## src/rtl/ro_pair_counter.sv

```systemverilog
// Ring-oscillator pair edge counter: synchronises two async oscillator outputs,
// counts their rising edges over a fixed clk window and holds the totals with a valid flag.
module ro_pair_counter #(
  parameter int unsigned WINDOW  = 1000,
  parameter int unsigned COUNT_W = 32
) (
  input  logic               clk,
  input  logic               rst,
  input  logic               start,
  input  logic               ro_a,
  input  logic               ro_b,
  output logic               ro_en,
  output logic               busy,
  output logic               done,
  output logic               valid,
  output logic [COUNT_W-1:0] count1,
  output logic [COUNT_W-1:0] count2
);

  localparam int unsigned WIN_W = $clog2(WINDOW + 1);
  localparam logic [WIN_W-1:0] WIN_LAST = WIN_W'(WINDOW - 1);

  typedef enum logic [1:0] {IDLE, ARM, COUNT, DONE} state_t;

  state_t             state, state_nx;
  logic [2:0]         sync_a, sync_b;   // [0]=s1, [1]=s2, [2]=s3 history
  logic [1:0]         arm_cnt;
  logic [WIN_W-1:0]   win_cnt;
  logic               rise_a, rise_b;
  logic               active_nx;

  assign rise_a    = sync_a[1] & ~sync_a[2];
  assign rise_b    = sync_b[1] & ~sync_b[2];
  assign active_nx = (state_nx == ARM) || (state_nx == COUNT);

  always_comb begin
    state_nx = state;
    case (state)
      IDLE:    if (start) state_nx = ARM;
      ARM:     if (arm_cnt == 2'd2) state_nx = COUNT;
      COUNT:   if (win_cnt == WIN_LAST) state_nx = DONE;
      DONE:    if (start) state_nx = ARM;
      default: state_nx = IDLE;
    endcase
  end

  always_ff @(posedge clk) begin
    if (rst) begin
      state   <= IDLE;
      sync_a  <= '0;
      sync_b  <= '0;
      arm_cnt <= '0;
      win_cnt <= '0;
      ro_en   <= 1'b0;
      busy    <= 1'b0;
      done    <= 1'b0;
      valid   <= 1'b0;
      count1  <= '0;
      count2  <= '0;
    end else begin
      state   <= state_nx;
      sync_a  <= {sync_a[1:0], ro_a};
      sync_b  <= {sync_b[1:0], ro_b};
      arm_cnt <= (state == ARM)   ? arm_cnt + 2'd1      : '0;
      win_cnt <= (state == COUNT) ? win_cnt + WIN_W'(1) : '0;
      // Outputs are registered from the next state so they line up with the state register.
      ro_en   <= active_nx;
      busy    <= active_nx;
      done    <= (state_nx == DONE) && (state != DONE);
      valid   <= (state_nx == DONE);
      if ((state_nx == ARM) && (state != ARM)) begin
        count1 <= '0;
        count2 <= '0;
      end else if (state == COUNT) begin
        if (rise_a && (count1 != '1)) count1 <= count1 + COUNT_W'(1);
        if (rise_b && (count2 != '1)) count2 <= count2 + COUNT_W'(1);
      end
    end
  end

endmodule

```

## config.mk

```make
export PLATFORM = asap7
export DESIGN_NAME = ro_pair_counter
export DESIGN_NICKNAME = d
export VERILOG_FILES = /design/src/rtl/ro_pair_counter.sv
export SDC_FILE = /design/constraint.sdc
export NUM_CORES = 1
export LEC_CHECK = 0
export BUFFER_PORTS_ARGS = -buffer_cell BUFx4_ASAP7_75t_R
export CAP_MARGIN = 5
export CELL_PAD_IN_SITES_DETAIL_PLACEMENT = 0
export CELL_PAD_IN_SITES_GLOBAL_PLACEMENT = 1
export CORE_MARGIN = 0.75
export CORE_UTILIZATION = 41
export CORNER = WC
export DETAILED_ROUTE_END_ITERATION = 7
export PLACE_DENSITY_LB_ADDON = 0.2
export SLEW_MARGIN = 20
export SYNTH_ARGS = -nofsm -noshare
export SYNTH_HDL_FRONTEND = slang
export SYNTH_SLANG_ARGS = --single-unit
```

## constraint.sdc

```tcl
# times in ps, capacitances in fF
create_clock -name clk -period 1360 [get_ports clk]
set_clock_uncertainty 5 [all_clocks]
set_input_delay 136 -clock clk [delete_from_list [all_inputs] [get_ports clk]]
set_output_delay 136 -clock clk [all_outputs]
set_load 2 [all_outputs]
```

==> run_results.csv, run 1 <==
group,metric,value,unit
outcome,status,"finished clean",
floorplanning,die_w,14.5,µm
drt,wl_m2,605,µm
synthesis,avgSynthCellArea,0.125,µm²
floorplanning,rows,47,
clock_network,hold_buffers,0,
timing,final_max_slew_viol_count,0,
clock_network,cts_tree,"done",
place,hpwl,1020,µm
timing,setup_viol,0,
synthesis,seq_area_frac_synth,36.6,%
drt,drcViolationCount,0,
timing,tightest_slew,215,ps
timing,max_freq,1640,MHz
setup_path,worstPathCellList,"OR5x1 -> OR4x1 -> OAI21x1 -> BUFx2 -> OR5x1 -> AND3x1",
floorplanning,ios,73,
final_layout,syn2layout_area_growth,10.8,%
floorplanning,die_h,14.5,µm
flow_run,maxCapViolCount,0,
global_routing,grt_pass1_vias,4488,
setup_path,crit_path_start_kind,"register",
place,port_buffers,72,
timing,rsz0062_at_grt,"no",
drt,postRouteWirelength,1390,µm
place,place_worst_setup_slack,758,ps
floorplanning,dieArea,210,µm²
power,irDropWorstVdd,0.487,mV
drt,wl_m4,104,µm
setup_path,max_stage_delay,136,ps
synthesis,yosysUniqueCellTypes,31,
timing,max_slew_margin,32.8,%
setup_path,cp-end-kind,"register",
final_layout,nFillCells,834,
synthesis,netlist_area,69.3,µm²
timing,final-hold-violation-count,0,
setup_path,critical_path.most_common_cell,"OR5x1",
power,power.leakage,1.08,µW
clock_network,clockBufferDepth,2,
global_routing,overflow,0,
global_routing,grt_pass1_wl,2220,µm
final_layout,final_net_count,589,
global_routing,grt_usage,8.15,%
final_layout,multi_input_area,35.4,µm²
setup_path,path_class,"register to register",
synthesis,yosysWarningCount,1,
clock_network,clk_pin_slew,39,ps
drt,postRouteAntennaNets,0,
drt,vias,4997,
clock_network,cts-resized-gates,0,
place,placedCellCount,667,
clock_network,clk_latency,94,ps
floorplanning,core_area,164,µm²
final_layout,register_area,25.4,µm²
global_routing,grt_max_degree,27,
power,p_per_area,1310,mW/mm²
synthesis,synthCells,554,
drt,wl_per_cell,2.04,µm
timing,fin_hold_ws,67.5,ps
drt,wl_m3,636,µm
final_layout,diodes,0,
drt,viasPerCell,7.33,
drt,drt-pass1-iter-count,3,
setup_path,r2r_setup_slack,751,ps
clock_network,h-tree-depth,3,
final_layout,instances_no_fill,682,
drt,initialDrtViolationCount,195,
timing,fin_crit,609,ps
synthesis,synth_seq_cells,87,
floorplanning,initial_core_util,42.1,%
final_layout,layout-drive-gt1-share,30.6,%
timing,fin_ws,751,ps
synthesis,synth_nets,559,
clock_network,postCtsSetupBuffers,0,
clock_network,cts.sinks,87,
setup_path,arrival,678,ps
setup_path,required,1429,ps
clock_network,root_buffer,"BUFx4",
timing,post-route-period-util,44.8,%
timing,timing.setup.tns,0,ps
worst_hold_path,hp-class,"register to register",
setup_path,slowest_stage,"OR5x1",
clock_network,cts_buffers,9,
setup_path,crit_path_max_fanout,15,
place,routabilityCongestion,0.539,
## final timing paths
check	endpoint	cells past startpoint	from
max	count2[29]$_SDFFE_PP0P_	6	count2[2]$_SDFFE_PP0P_
min	sync_b[1]$_SDFF_PP0_	1	sync_b[0]$_SDFF_PP0_
max reg2reg	count2[29]$_SDFFE_PP0P_	6	count2[2]$_SDFFE_PP0P_
min reg2reg	sync_b[1]$_SDFF_PP0_	1	sync_b[0]$_SDFF_PP0_
## placed cells by master, fill, tap and decap left out, types with 7 or more instances in the layout
master,synthesis,routed
OR4x1,39,39
XNOR2x2,7,7
AO31x2,10,10
AND2x2,13,13
OR3x1,31,31
AOI211x1,8,8
OR2x2,18,18
NOR3x1,8,8
OA211x2,30,30
AO21x1,20,20
AND4x1,10,10
OAI21x1,22,22
BUFx4,0,81
NOR2x1,21,21
NAND2x1,14,14
INVx1,88,88
OA21x2,7,7
AND3x1,28,28
DFFHQNx1,87,87
OR5x1,21,21
## sequential cells by signal, indices dropped and copies added, names as in the netlist
signal and flops:
sync_b 3, count2 32, win_cnt 10, busy 1
valid 1, sync_a 3, done 1, state 2
arm_cnt 2, count1 32
## metrics by stage
step	instance area [µm²]	power (µW)	util [%]
6_report	76.7	101	46.7
5_1_grt	76.7	103	46.7
2_1_floorplan	69.3	66.7	-
3_5_place_dp	75.1	68.0	45.7
3_3_place_gp	74.8	67.5	45.5
4_1_cts	76.7	101	46.7
## cell type report
type                       count  area share [%]
clock inverter                 2           0.190
tap                           94            3.57
clock buffer                  13            1.92
multi-input combinational    322            46.1
inverter                      88            5.02
timing repair buffer          76            10.1
sequential                    87            33.1
## worst max-delay path: cells and delay by family (launching register included)
kind	cells	cell delay [ps]
DFF	1	109
buffers and inverters	1	90
AOI/OAI and AO/OA	1	69
and+or+nand+nor	4	313
## kinds of logic after synthesis
logic type | share of synthesized area (%)
AND/OR/NAND/NOR | 29.8
buffers and inverters | 12.3
AO/OA/AOI/OAI | 19.1
flip-flops | 36.6
XOR/XNOR | 2.08
## synth_stat cells
| library cell | n | share of area (%) |
|---|---|---|
| AND2x2 | 13 | 1.6 |
| AND3x1 | 28 | 3.5 |
| AND4x1 | 10 | 1.5 |
| AND5x1 | 2 | 0.34 |
| AO21x1 | 20 | 2.5 |
| AO31x2 | 10 | 3.4 |
| AOI211x1 | 8 | 2.0 |
| AOI21x1 | 5 | 0.84 |
| AOI221x1 | 1 | 0.29 |
| BUFx12f | 1 | 0.38 |
| BUFx2 | 44 | 4.6 |
| BUFx3 | 8 | 1.0 |
| BUFx4f | 2 | 0.34 |
| BUFx6f | 2 | 0.42 |
| DFFHQNx1 | 87 | 37 |
| INVx1 | 88 | 5.6 |
| NAND2x1 | 14 | 1.8 |
| NAND3x1 | 3 | 0.69 |
| NOR2x1 | 21 | 2.7 |
| NOR3x1 | 8 | 1.9 |
| NOR3x2 | 1 | 0.42 |
| OA211x2 | 30 | 5.0 |
| OA21x2 | 7 | 1.0 |
| OA31x2 | 1 | 0.32 |
| OAI21x1 | 22 | 3.7 |
| OR2x2 | 18 | 2.3 |
| OR3x1 | 31 | 3.9 |
| OR4x1 | 39 | 5.7 |
| OR5x1 | 21 | 3.5 |
| XNOR2x2 | 7 | 1.6 |
| XOR2x2 | 2 | 0.46 |
## metal layers
metal / vias up / part of all wire [%] / track usage [%]
M7: - / 0 / 0
M6: 0 / 0 / 0
M5: 0 / 3.1 / 2.93
M4: 54 / 7.5 / 2.14
M3: 285 / 46 / 14.5
M2: 2686 / 44 / 20.4
M1: 1972 / - / -
## where the power goes
| group | total, µW | switching, µW | internal [µW] |
|---|---|---|---|
| clock | 35.4 | 20.0 | 15.3 |
| sequential | 60.2 | 0.365 | 59.6 |
| combinational | 5.27 | 2.85 | 1.59 |
(Power assumes the default switching activity.)
==> inputs of run 2 (changes only) <==
--- a/config.mk
+++ b/config.mk
@@ -5,6 +5,7 @@
 export SDC_FILE = /design/constraint.sdc
 export NUM_CORES = 1
 export LEC_CHECK = 0
+export ABC_AREA = 1
 export BUFFER_PORTS_ARGS = -buffer_cell BUFx4_ASAP7_75t_R
 export CAP_MARGIN = 5
 export CELL_PAD_IN_SITES_DETAIL_PLACEMENT = 0
==> constraint.sdc (replaced) <==
# times in ps, capacitances in fF
create_clock -name clk -period 610 [get_ports clk]
set_clock_uncertainty 5 [all_clocks]
set_input_delay 61 -clock clk [delete_from_list [all_inputs] [get_ports clk]]
set_output_delay 61 -clock clk [all_outputs]
set_load 2 [all_outputs]
==> run 2 against run 1 <==
  * Cell area grew 25%
  * Worst hold slack lost 56 ps
  * Largest power group unchanged
  * Combinational power is 130% higher
  * Maximum frequency increased by 14%
  * Clock power increased by 140%
==> run_results.csv, run 2 <==
group,metric,value,unit
outcome,status,"finished clean",
setup_path,critical_path.most_common_cell,"NOR2x1",
floorplanning,rows,53,
clock_network,cts_tree,"done",
power,p_per_area,2390,mW/mm²
drt,wl_m4,91,µm
clock_network,cts_buffers,9,
final_layout,layout_commonest_cell,"NAND2x1",
synthesis,ys_top_cells_by_count,"142 x NAND2x1, 131 x NOR2x1, 102 x INVx1",
power,power.leakage,1.25,µW
final_layout,top_regs,"count1 x32, count2 x32, win_cnt x10",
setup_path,cp-end-kind,"register",
floorplanning,die_h,15.9,µm
clock_network,root_buffer,"BUFx4",
final_layout,final_cell_mix,"142 x NAND2x1, 131 x NOR2x1, 102 x INVx1, 87 x DFFHQNx1, 81 x BUFx4",
global_routing,grt_max_degree,33,
synthesis,synth_top_area_cell,"DFFHQNx1",
drt,vias,5891,
floorplanning,core_area,206,µm²
floorplanning,die_w,15.9,µm
setup_path,required,682,ps
setup_path,arrival,605,ps
place,routabilityCongestion,0.559,
synthesis,synth_nets,738,
setup_path,worstPathCellList,"NOR2x1 -> NAND2x2 -> NOR2x2 -> NAND2x2 -> OAI21x1 -> BUFx3 -> NOR2x1 -> AND2x2 -> NOR2x1",
synthesis,synth_seq_cells,87,
timing,setup_viol,0,
drt,postRouteWirelength,1700,µm
final_layout,syn2layout_area_growth,13.2,%
timing,timing.setup.tns,0,ps
final_layout,diodes,0,
clock_network,cts-resized-gates,0,
power,seq_power_share,57.8,%
drt,drcViolationCount,0,
power,p_sw,59.1,µW
global_routing,grt_pass1_vias,5591,
floorplanning,ios,73,
drt,drt-pass1-iter-count,2,
worst_hold_path,hp-class,"input pin to register",
global_routing,grt_pass1_wl,2720,µm
drt,wl_m3,805,µm
final_layout,final_net_count,812,
setup_path,path_class,"register to register",
synthesis,yosysUniqueCellTypes,28,
floorplanning,initial_core_util,41.4,%
place,port_buffers,72,
synthesis,seq_area_frac_synth,29.8,%
power,p_int,170,µW
synthesis,netlist_area,85.0,µm²
global_routing,grt_usage,8.45,%
drt,wl_per_cell,1.85,µm
clock_network,clk_pin_slew,44,ps
synthesis,avgSynthCellArea,0.116,µm²
timing,final_max_slew_viol_count,0,
flow_run,maxCapViolCount,0,
drt,wl_m2,759,µm
drt,postRouteAntennaNets,0,
global_routing,overflow,0,
synthesis,synth_flop_cell,"DFFHQNx1",
final_layout,layout-drive-gt1-share,21.9,%
timing,fin_crit,533,ps
clock_network,clockBufferDepth,2,
timing,tightest_slew,192,ps
setup_path,crit_path_max_fanout,32,
synthesis,yosysWarningCount,1,
timing,max_slew_margin,40.0,%
clock_network,clk_latency,99,ps
synthesis,synth_top_area_share,29.8,%
power,p_total,230,µW
synthesis,synth.area.top_cells,"DFFHQNx1 30%, NAND2x1 15%, NOR2x1 13%",
timing,rsz0062_at_grt,"no",
power,p_clk_share,36.9,%
synthesis,synth_most_common_cell,"NAND2x1",
synthesis,async_flop_share,0,%
timing,max_freq,1880,MHz
timing,final-hold-violation-count,0,
place,hpwl,1320,µm
setup_path,slowest_stage,"DFFHQNx1",
drt,initialDrtViolationCount,131,
clock_network,h-tree-depth,3,
power,comb_power_share,5.3,%
power,irDropWorstVdd,0.903,mV
setup_path,max_stage_delay,108,ps
floorplanning,dieArea,253,µm²
setup_path,crit_path_start_kind,"register",
power,switching_share,25.7,%
clock_network,cts.sinks,87,
synthesis,synthCells,733,
timing,post-route-period-util,87.4,%
drt,viasPerCell,6.42,
[run 2: cell types whose count changed after synthesis, sizes merged, moves of 30 or more]
cell   change
AOI21     +55
BUF       -36
NAND2    +133
NOR2     +115
OA211     -30
OR4       -38
[run 2: final cells by class]
| class | count | area (µm²) |
|---|---|---|
| Tap cell | 106 | 3.09 |
| Multi-Input combinational cell | 518 | 52.6 |
| Clock inverter | 4 | 0.656 |
| Timing Repair Buffer | 84 | 8.44 |
| Sequential cell | 87 | 25.4 |
| Inverter | 107 | 4.78 |
| Clock buffer | 12 | 1.31 |
| Fill cell | 1111 | 109 |
[run 2: path summary, 6_finish.rpt]
kind                                        startpoint                      end  slack (ps)  cells after the start
worst min register to register    sync_b[0]$_SDFF_PP0_     sync_b[1]$_SDFF_PP0_          67                      1
worst min-delay path                               rst     sync_a[1]$_SDFF_PP0_          11                      3
worst max register to register  count1[5]$_SDFFE_PP0P_  count1[22]$_SDFFE_PP0P_          77                      9
worst max-delay path            count1[5]$_SDFFE_PP0P_  count1[22]$_SDFFE_PP0P_          77                      9
[run 2: power groups by stage]
stage | sequential (µW) | combinational (µW) | clock, µW
after floorplan | 139 | 10.6 | 0
after global placement | 139 | 11.9 | 0
after detailed placement | 139 | 12.0 | 0
after CTS | 133 | 12.2 | 86.7
after global routing | 133 | 12.8 | 90.9
final | 133 | 12.1 | 85.0
[run 2: cells by family (layout without fill, tap and decap cells)]
kind of cell | Yosys count | after routing | share of synthesized area, %
flip-flops | 87 | 87 | 29.8
XOR/XNOR | 23 | 23 | 4.34
buffers and inverters | 128 | 207 | 8.33
AO/OA/AOI/OAI | 131 | 131 | 17.7
AND/OR/NAND/NOR | 364 | 364 | 39.7
[run 2: metal layers]
layer	part of all wire, %	track usage (%)
M7	0	0
M6	0	0
M5	2.4	2.23
M4	5.4	1.83
M3	47	16.3
M2	45	20.8
[run 2: repair_timing]
item,4_1_cts,5_1_grt
hold buffers,3,0
setup buffers,0,0
hold endpoints to repair,7,0
[run 2: per-stage QoR]
stage	util (%)	cells	area (µm²)	setup WS, ps	hold WS [ps]
CTS	46.8	918	96.2	75.0	6.81
global placement	45.8	899	94.0	90.4	66.8
detailed placement	45.8	899	94.0	80.8	66.9
finish	46.8	918	96.2	76.8	11.2
global route	46.8	918	96.2	54.5	5.13
floorplan	-	733	85.0	165	66.7
[run 2: critical path, delay by kind of cell, from the launching register on]
| family | cells | cell delay [ps] |
|---|---|---|
| compound gates | 1 | 29 |
| buf+inv | 1 | 108 |
| simple gates | 7 | 260 |
| flops | 1 | 108 |
